[src/rtl/narnet_seq_ctrl.sv]
// Sequencer in front of the NARNet inference core: open-loop per-sample inference
// or H-step closed-loop forecasting, with result backpressure and a core watchdog.
//
// state | meaning
// IDLE  | waiting for an input sample (open-loop) or a start request (closed-loop)
// ISSUE | one-cycle sample strobe to the core, watchdog cleared
// WAIT  | waiting for the core result flag to rise; watchdog counting
// HOLD  | result presented downstream until accepted

module narnet_seq_ctrl #(
    parameter int HORIZON_W = 8,
    parameter int TIMEOUT   = 255
) (
    input  logic                 clk,
    input  logic                 rst,
    input  logic                 enable,
    input  logic                 mode,
    input  logic                 start,
    input  logic [HORIZON_W-1:0] horizon,
    input  logic                 s_valid,
    output logic                 s_ready,
    input  logic [7:0]           s_data,
    output logic                 core_en,
    output logic                 core_rst,
    output logic                 core_x_ready,
    output logic [7:0]           core_x,
    input  logic [7:0]           core_y,
    input  logic                 core_out_ready,
    output logic                 m_valid,
    input  logic                 m_ready,
    output logic [7:0]           m_data,
    output logic                 m_last,
    output logic                 busy,
    output logic                 timeout_err,
    output logic [15:0]          result_cnt
);

    typedef enum logic [1:0] {
        IDLE  = 2'd0,
        ISSUE = 2'd1,
        WAIT  = 2'd2,
        HOLD  = 2'd3
    } state_t;

    localparam logic [15:0]          WD_LAST = 16'(TIMEOUT - 1);
    localparam logic [HORIZON_W-1:0] ONE_H   = 1;

    state_t               state;
    logic [7:0]           x_reg;
    logic [7:0]           fb;
    logic [HORIZON_W-1:0] h_reg;
    logic [HORIZON_W-1:0] step;
    logic                 cl_run;
    logic                 out_rdy_prev;
    logic [15:0]          wd;
    logic                 rise;
    logic                 last_step;
    logic                 wd_fire;

    assign core_en   = enable;
    assign core_x    = x_reg;
    assign busy      = (state != IDLE);
    assign rise      = core_out_ready & ~out_rdy_prev;
    assign last_step = cl_run & (step == h_reg - ONE_H);
    // A result edge in the same cycle as the last watchdog tick still wins.
    assign wd_fire   = (state == WAIT) & ~rise & (wd == WD_LAST);

    assign s_ready      = enable & ~rst & (state == IDLE) & ~mode;
    assign core_x_ready = enable & ~rst & (state == ISSUE);
    assign core_rst     = enable & ~rst & wd_fire;

    always_ff @(posedge clk) begin
        if (rst) begin
            state        <= IDLE;
            x_reg        <= 8'd0;
            fb           <= 8'd0;
            h_reg        <= '0;
            step         <= '0;
            cl_run       <= 1'b0;
            out_rdy_prev <= 1'b0;
            wd           <= 16'd0;
            m_valid      <= 1'b0;
            m_data       <= 8'd0;
            m_last       <= 1'b0;
            timeout_err  <= 1'b0;
            result_cnt   <= 16'd0;
        end else if (enable) begin
            out_rdy_prev <= core_out_ready;
            case (state)
                IDLE: begin
                    if (mode && start) begin
                        h_reg  <= horizon;
                        step   <= '0;
                        cl_run <= 1'b1;
                        if (horizon != '0) begin
                            x_reg <= fb;
                            state <= ISSUE;
                        end
                    end else if (!mode && s_valid) begin
                        x_reg  <= s_data;
                        cl_run <= 1'b0;
                        state  <= ISSUE;
                    end
                end
                ISSUE: begin
                    wd    <= 16'd0;
                    state <= WAIT;
                end
                WAIT: begin
                    if (rise) begin
                        m_data  <= core_y;
                        fb      <= core_y;
                        m_valid <= 1'b1;
                        m_last  <= last_step;
                        state   <= HOLD;
                    end else if (wd_fire) begin
                        timeout_err <= 1'b1;
                        cl_run      <= 1'b0;
                        state       <= IDLE;
                    end else begin
                        wd <= wd + 16'd1;
                    end
                end
                HOLD: begin
                    if (m_ready) begin
                        m_valid    <= 1'b0;
                        m_last     <= 1'b0;
                        result_cnt <= result_cnt + 16'd1;
                        if (cl_run && !last_step) begin
                            step  <= step + ONE_H;
                            x_reg <= fb;
                            state <= ISSUE;
                        end else begin
                            state <= IDLE;
                        end
                    end
                end
                default: state <= IDLE;
            endcase
        end
    end

endmodule

[config.mk]
export PLATFORM = ihp-sg13g2
export DESIGN_NAME = narnet_seq_ctrl
export DESIGN_NICKNAME = d
export VERILOG_FILES = /design/src/rtl/narnet_seq_ctrl.sv
export SDC_FILE = /design/constraint.sdc
export NUM_CORES = 1
export LEC_CHECK = 0
export BUFFER_PORTS_ARGS = -buffer_cell sg13g2_buf_2
export CAP_MARGIN = 15
export CORE_MARGIN = 25
export CORE_UTILIZATION = 57
export DETAILED_ROUTE_END_ITERATION = 8
export GPL_ROUTABILITY_DRIVEN = 0
export PLACE_DENSITY = 0.81
export SYNTH_ARGS = -nofsm -noshare
export SYNTH_HDL_FRONTEND = slang
export SYNTH_SLANG_ARGS = --single-unit
export TNS_END_PERCENT = 10
[constraint.sdc]
create_clock -name clk -period 2.1 [get_ports clk]
set_clock_uncertainty 0.05 [all_clocks]
set_input_delay 0.42 -clock clk [delete_from_list [all_inputs] [get_ports clk]]
set_output_delay 0.42 -clock clk [all_outputs]
set_load 0.05 [all_outputs]
==> results.tsv, run 1 <==
metric	value	unit
number of global-route vias before repair	3340	
Fin Setup TNS	0	ps
syn_area_per_cell	16.1	um^2
endpoints failing setup	0	
status	finished, violations left	
Die ar.	25900	um^2
PD cells	358	nW/um^2
cts bufs inserted	17	
htree depth	4	
Layout area overhead	22.4	%
clock tree buffer depth	2	
Initial Util	60.1	%
total congestion overflow	0	
mapped cell area	7020	um^2
core area	11700	um^2
required time of the critical path	1630	ps
worst vdd ir	5.02	mV
clock sink total	71	
Port Buffers	71	
Die H	161	um
setup ws final	135	ps
Cell variety after synth	30	
HP Class	input pin to flip-flop	
First-pass DRT Iterations	5	
maxcap violations	0	
DRC Markers	0	
Top Registers	result_cnt x16, wd x16	
Final Hold Vio Count	0	
synth warn	1	
CP Max Fanout	7	
CTS tree	built	
Final HPWL DP	10600	um
via count	3365	
pins over their fanout limit	1	
largest net degree at the start of global routing	17	
clock-pin slew on the worst setup and hold paths	30	ps
CTS Hold Buffers Added	0	
share of cells above drive strength 1	15.5	%
Synth top area share	49.5	%
# rows	28	
first-pass GRT wire length	21000	um
# Taps	0	
overall routed net length	13200	um
crit path kind	flip-flop to output port	
FMAX	0.509	GHz
pre-CTS setup slack	190	ps
DR WL/cell	21.8	um
Tightest Pin Transition	441	ps
top cells by area, synth	dfrbpq_1 50%, nor2_1 5.8%, nand2_1 5.0%, xor2_1 5.0%, a21oi_1 4.5%	
register area share after synthesis	49.5	%
Rel. slew slack	82.4	%
failing checks	max-fanout violations	
initial antenna violation count	0	
root buffer cell	buf_4	
Synth Instances	437	
nets	632	
DR vias/cell	5.54	
CP arrival	1490	ps
Iter 0 DRT Violations	253	
leakage power total	0.231	uW
Setup crit end kind	output port	
All-Layer GR Usage	7.10	%
n_diodes	0	
Final Critical Period	1960	ps
Worst-Skew Late Latency	330	ps
Startpoint Class	flip-flop	
RSZ-0062 raised after global routing	no	
Slew Viols, Final	0	
dominant cell type by area after synthesis	dfrbpq_1	
Final Cycle Share	93.6	%
io pins	72	
Post-DRT Antenna Nets	0	
number of synthesized register bits	71	
Die Wd	161	um
[metrics by stage]
stage / hold slack (ps) / util (%) / instance area (um^2) / power (uW) / instances
global route: 182 / 73.6 / 8600 / 3180 / 607
CTS: 190 / 73.5 / 8590 / 3090 / 606
detailed placement: 238 / 69.7 / 8150 / 2120 / 580
floorplan: 240 / - / 7530 / 2060 / 507
global placement: 229 / 69.7 / 8150 / 2120 / 580
finish: 210 / 73.6 / 8600 / 3080 / 607
[synthesized netlist by cell type]
| library cell | instances |
|---|---|
| and2_1 | 12 |
| nand2b_1 | 21 |
| nand3b_1 | 2 |
| nor3_1 | 25 |
| buf_16 | 1 |
| inv_1 | 11 |
| buf_4 | 2 |
| and3_1 | 2 |
| buf_8 | 1 |
| o21ai_1 | 16 |
| nor2_2 | 2 |
| or4_1 | 8 |
| nor4_2 | 1 |
| nor2b_1 | 15 |
| dfrbpq_1 | 71 |
| nand4_1 | 7 |
| nor4_1 | 9 |
| or3_1 | 3 |
| mux2_1 | 9 |
| buf_1 | 18 |
| xnor2_1 | 13 |
| buf_2 | 3 |
| nand3_1 | 15 |
| nand2_1 | 48 |
| a21oi_1 | 35 |
| or2_1 | 1 |
| a221oi_1 | 5 |
| xor2_1 | 24 |
| nor2_1 | 56 |
| tiehi | 1 |
[routing by layer]
| layer | wire, um | GRT usage [%] | vias to the layer above |
|---|---|---|---|
| Metal1 | - | - | 1785 |
| Metal2 | 7000 | 18.5 | 1494 |
| Metal3 | 5750 | 10.7 | 86 |
| Metal4 | 492 | 0.104 | 0 |
| Metal5 | 0 | 0 | - |
[report_power, final]
| part | internal (uW) | switching, uW |
|---|---|---|
| Combinational | 88.3 | 142 |
| Sequential | 1860 | 12.9 |
| Clock | 586 | 380 |
| Total | 2540 | 535 |
[logic make-up after synthesis]
kind of cell           count (synthesis)  share of synthesized area (%)
other                                  1                          0.103
buffers and inverters                 36                           4.50
flip-flops                            71                           49.5
XOR/XNOR                              37                           7.65
multiplexers                           9                           2.33
AO/OA/AOI/OAI                         56                           7.62
AND/OR/NAND/NOR                      227                           28.3
[cells in the final DEF (no fill, tap or decap), types with 3 or more instances in the layout]
cell / n
nor2b_1: 15
nand3_1: 15
mux2_1: 9
buf_1: 25
nand4_1: 7
nor4_1: 9
a221oi_1: 5
xor2_1: 24
or4_1: 8
a21oi_1: 35
buf_8: 18
dfrbpq_1: 71
or3_1: 3
tiehi: 71
nand2_1: 48
o21ai_1: 16
buf_2: 72
nand2b_1: 21
nor3_1: 25
xnor2_1: 13
nor2_1: 56
and2_1: 12
inv_1: 20
[path summary, 6_finish.rpt]
path	slack (ps)	start	end	depth (start not counted)
worst max-delay path	140	state[0]	core_rst	6
worst min-delay path	210	core_y[2]	fb[2]	3
worst max register to register	210	h_reg[1]	core_x[7]	8
worst min register to register	250	timeout_err	timeout_err	2
[critical path, stage by stage, from the launching register on]
cell and delay, ps:
dfrbpq_1 200, buf_1 130, nand2b_1 140, nand2b_1 170, or4_1 290, nor2_1 80, buf_2 160
[what timing repair did]
item,in CTS,in global routing
endpoints found under the hold margin,0,0
setup endpoints to repair,0,1
setup buffers,0,1
resized for setup,0,1
[final cells by class]
class | instances | area, um^2
sequential | 71 | 3480
multi-input combinational | 329 | 3220
inverter | 11 | 59.9
fill | 573 | 3090
timing repair buffer | 99 | 882
clock buffer | 17 | 392
clock inverter | 9 | 49.0
tie | 71 | 515
No activity file was read; power rests on OpenSTA's default activity.
==> run 2, diff against run 1 <==
--- a/config.mk
+++ b/config.mk
@@ -7,11 +7,12 @@
 export LEC_CHECK = 0
 export BUFFER_PORTS_ARGS = -buffer_cell sg13g2_buf_2
 export CAP_MARGIN = 15
-export CORE_MARGIN = 25
+export CORE_MARGIN = 24
 export CORE_UTILIZATION = 57
 export DETAILED_ROUTE_END_ITERATION = 8
 export GPL_ROUTABILITY_DRIVEN = 0
 export PLACE_DENSITY = 0.81
+export SETUP_SLACK_MARGIN = 0.05
 export SYNTH_ARGS = -nofsm -noshare
 export SYNTH_HDL_FRONTEND = slang
 export SYNTH_SLANG_ARGS = --single-unit
==> results.tsv, run 2 (synthesized netlist as in run 1, its figures left out) <==
metric	value	unit
fill cell count	566	
RSZ-0062 raised after global routing	yes	
Final Critical Period	1990	ps
First-pass DRT Iterations	4	
io pins	72	
pre-CTS setup slack	163	ps
Layout area overhead	22.0	%
root buffer cell	buf_4	
clock sink total	71	
worst reg2reg endpoint	step[1]	
hold slack	213	ps
Worst Hold Launch	core_y[5]	
required time of the critical path	1630	ps
Final Cycle Share	94.8	%
Slew Viols, Final	0	
# Taps	0	
Post-DRT Antenna Nets	0	
Initial Util	59.8	%
crit path kind	flip-flop to output port	
PD cells	358	nW/um^2
DRC Markers	0	
total congestion overflow	0	
leakage power total	0.237	uW
nets	630	
Die ar.	25300	um^2
cts bufs inserted	17	
Tightest Pin Transition	476	ps
number of global-route vias before repair	3424	
Rel. slew slack	81.0	%
All-Layer GR Usage	7.27	%
Final HPWL DP	10700	um
htree depth	4	
Port Buffers	71	
WL Metal2	7080	um
Final Hold Vio Count	0	
Die H	159	um
FF-to-FF path depth	9	
Metal3 WL	5910	um
pins over their fanout limit	1	
DR WL/cell	22.2	um
worst vdd ir	3.93	mV
worst flop-to-flop path startpoint	h_reg[0]	
largest net degree at the start of global routing	17	
failing checks	max-fanout violations	
FMAX	0.502	GHz
HP Class	input pin to flip-flop	
CP Max Fanout	6	
initial antenna violation count	0	
Iter 0 DRT Violations	186	
Metal4 routed WL	427	um
Worst-Skew Late Latency	330	ps
clock tree buffer depth	2	
r2r setup slk	230	ps
Die Wd	159	um
via count	3387	
overall routed net length	13400	um
maxcap violations	0	
CP arrival	1520	ps
# rows	28	
endpoints failing setup	0	
share of cells above drive strength 1	15.4	%
core area	11700	um^2
first-pass GRT wire length	21600	um
commonest non-fill, non-tap cells in the layout	71 x dfrbpq_1, 71 x tiehi, 70 x buf_2	
destination of the worst hold path	fb[5]	
n_diodes	0	
status	finished, violations left	
setup ws final	110	ps
Top Registers	result_cnt x16, wd x16	
Hold Path Depth	3	
DR vias/cell	5.60	
Setup crit end kind	output port	
Startpoint Class	flip-flop	
clock-pin slew on the worst setup and hold paths	30	ps
CTS tree	built	
==> run 2: cell count changes in the layout (fill, tap and decap cells not counted), sizes merged <==
cell  before  now
buf      116  114
==> run 2: report_power, final <==
group,switching (uW),internal [uW],total [uW]
registers,15.1,1870,1880
logic,142,82.9,225
clock network,379,586,965
total,536,2530,3070
==> run 2: worst max path at each step <==
stage	startpoint	endpoint	slack, ps
floorplan	m_ready	result_cnt[15]	370
global placement	h_reg[1]	step[2]	270
detailed placement	h_reg[1]	step[1]	160
CTS	wd[12]	core_rst	60
global route	state[0]	core_rst	-5
finish	state[0]	core_rst	110
==> run 2: timing repair <==
action	CTS	global route
hold buffers	0	0
pin swaps	1	2
endpoints found under the setup margin	1	9
setup buffers	0	2
gates resized for setup	0	3
==> run 2: cell type report <==
class | instances | area, um^2 | area share [%]
inverters | 11 | 59.9 | 0.699
multi-input cells | 329 | 3240 | 37.8
repair buffers | 97 | 838 | 9.78
clock buffers | 17 | 392 | 4.57
flip-flops and latches | 71 | 3480 | 40.6
clock inverters | 9 | 49.0 | 0.572
tie cells | 71 | 515 | 6.01
==> run 2: critical path: stages (launching register included) <==
cell	delay, ps
dfrbpq_1	220
buf_1	120
nand2b_1	130
nand2b_2	170
or4_1	280
nor2_1	110
buf_4	160
==> run 2: metrics by stage <==
stage,instances,instance area [um^2],util [%],TNS [ps],total power (uW)
finish,605,8570,73.0,0,3070
global route,605,8570,73.0,-4.63,3170
CTS,603,8530,72.7,0,3080
detailed placement,577,8090,69.0,0,2120
global placement,577,8090,69.0,0,2110
floorplan,507,7530,-,0,2060
==> run 2: routing by layer <==
layer	global-route usage, %	share of wire [%]
Metal2	18.6	53
Metal3	11.2	44
Metal4	0.175	3.2
Metal5	0	0
==> run 3, diff against run 2 <==
--- a/config.mk
+++ b/config.mk
@@ -5,7 +5,7 @@
 export SDC_FILE = /design/constraint.sdc
 export NUM_CORES = 1
 export LEC_CHECK = 0
-export BUFFER_PORTS_ARGS = -buffer_cell sg13g2_buf_2
+export BUFFER_PORTS_ARGS = -buffer_cell sg13g2_buf_1
 export CAP_MARGIN = 15
 export CORE_MARGIN = 24
 export CORE_UTILIZATION = 57
==> constraint.sdc (replaced) <==
create_clock -name clk -period 2.1 [get_ports clk]
set_clock_uncertainty 0.05 [all_clocks]
set_input_delay 0.315 -clock clk [delete_from_list [all_inputs] [get_ports clk]]
set_output_delay 0.315 -clock clk [all_outputs]
set_load 0.05 [all_outputs]
==> results.tsv, run 3 (synthesized netlist as in run 1, its figures left out) <==
metric	value	unit
status	finished, violations left	
failing checks	max-fanout violations	
Fin Setup TNS	0	ps
Post-DRT Antenna Nets	0	
CTS tree	built	
Top Registers	result_cnt x16, wd x16	
RSZ-0062 raised after global routing	no	
CP cell instances	nor4_1 -> nand4_1 -> or4_1 -> nor2_1 -> buf_2	
initial antenna violation count	0	
first-pass GRT wire length	21600	um
CP Depth	5	
# Taps	0	
hold slack	102	ps
Critical Path Max Stage Delay	300	ps
Die Wd	159	um
PD cells	362	nW/um^2
Metal4 routed WL	236	um
Initial Util	59.8	%
leakage power total	0.238	uW
cts bufs inserted	17	
post-route core utilization	72.1	%
DRC Markers	0	
top sig layer	Metal4	
Crit path max-delay family	simple AND/OR/NAND/NOR gates	
worst vdd ir	8.88	mV
Metal3 WL	5750	um
Layout area overhead	20.6	%
maxcap violations	0	
Port Buffers	71	
share of cells above drive strength 1	4.12	%
FF-to-FF path depth	8	
n_diodes	0	
number of global-route vias before repair	3374	
via count	3358	
Worst-Skew Late Latency	330	ps
crit path kind	flip-flop to output port	
total congestion overflow	0	
Rel. slew slack	84.7	%
clock tree buffer depth	2	
clock sink total	71	
fill cell count	570	
Final Cycle Share	89.8	%
DR WL/cell	22.0	um
overall routed net length	13400	um
Reg area	3480	um^2
WL Metal2	7380	um
DR vias/cell	5.53	
Tightest Pin Transition	385	ps
CP max-delay cell	or4_1	
root buffer cell	buf_4	
io pins	72	
Setup crit end kind	output port	
area taken by multi-input logic gates	3230	um^2
clock-pin slew on the worst setup and hold paths	30	ps
Final Critical Period	1890	ps
nets	632	
Startpoint Class	flip-flop	
HP Class	input pin to flip-flop	
# rows	28	
htree depth	4	
largest net degree at the start of global routing	17	
Final Hold Vio Count	0	
Iter 0 DRT Violations	223	
All-Layer GR Usage	7.34	%
required time of the critical path	1740	ps
Die H	159	um
Hold Path Depth	3	
CP Buf/Inv Count	1	
core area	11700	um^2
FMAX	0.530	GHz
CP Max Fanout	4	
Die ar.	25300	um^2
CP arrival	1520	ps
CTS Hold Buffers Added	0	
commonest non-fill, non-tap cell in the layout	buf_1	
First-pass DRT Iterations	4	
Slew Viols, Final	0	
commonest non-fill, non-tap cells in the layout	95 x buf_1, 71 x dfrbpq_1, 71 x tiehi	
endpoints failing setup	0	
pins over their fanout limit	1	
Final HPWL DP	10700	um
==> run 3: cell types whose count changed in the layout (fill, tap and decap cells not counted), sizes merged <==
cell | previous run | this run
buf | 114 | 116
==> run 3: routing by layer <==
metal | vias to the layer above | GRT usage [%]
Metal1 | 1796 | -
Metal2 | 1505 | 19.2
Metal3 | 57 | 11.1
Metal4 | 0 | 0
Metal5 | - | 0
==> run 3: path summary, 6_finish.rpt <==
path | start | endpoint | slack [ps]
setup / recovery | wd[12] | core_rst | 210
hold / removal | core_y[3] | fb[3] | 100
setup reg to reg | h_reg[1] | step[3] | 290
hold reg to reg | timeout_err | timeout_err | 240
==> run 3: metrics by stage <==
stage | setup WS [ps] | cells | cell area (um^2) | total power [uW]
finish | 213 | 607 | 8470 | 3060
global placement | 282 | 578 | 7990 | 2110
detailed placement | 139 | 578 | 7990 | 2110
CTS | 133 | 604 | 8430 | 3080
global route | 100 | 607 | 8470 | 3170
floorplan | 475 | 507 | 7530 | 2060
==> run 3: cell type report <==
cell class                      count  share of cell area (%)
Clock buffer                       17                    4.63
Clock inverter                      9                   0.579
Inverter                           11                   0.707
Multi-Input combinational cell    329                    38.2
Sequential cell                    71                    41.1
Tie cell                           71                    6.09
Timing Repair Buffer               99                    8.74
==> run 3: what timing repair did <==
action	in CTS	in global routing
gates resized for setup	0	2
setup endpoints to repair	0	15
setup buffers	0	3
==> run 3: worst register-to-register path: stages (launching register included) <==
cell and delay [ps]:
dfrbpq_1 230, nor3_1 240, and2_1 170, mux2_1 190
nor4_1 220, a221oi_1 180, buf_2 170, or4_1 170
a21oi_1 70
==> run 3: where the power goes <==
part / switching [uW] / internal [uW] / total [uW]
registers: 13.0 / 1860 / 1880
logic: 145 / 77.7 / 223
clock network: 375 / 586 / 962
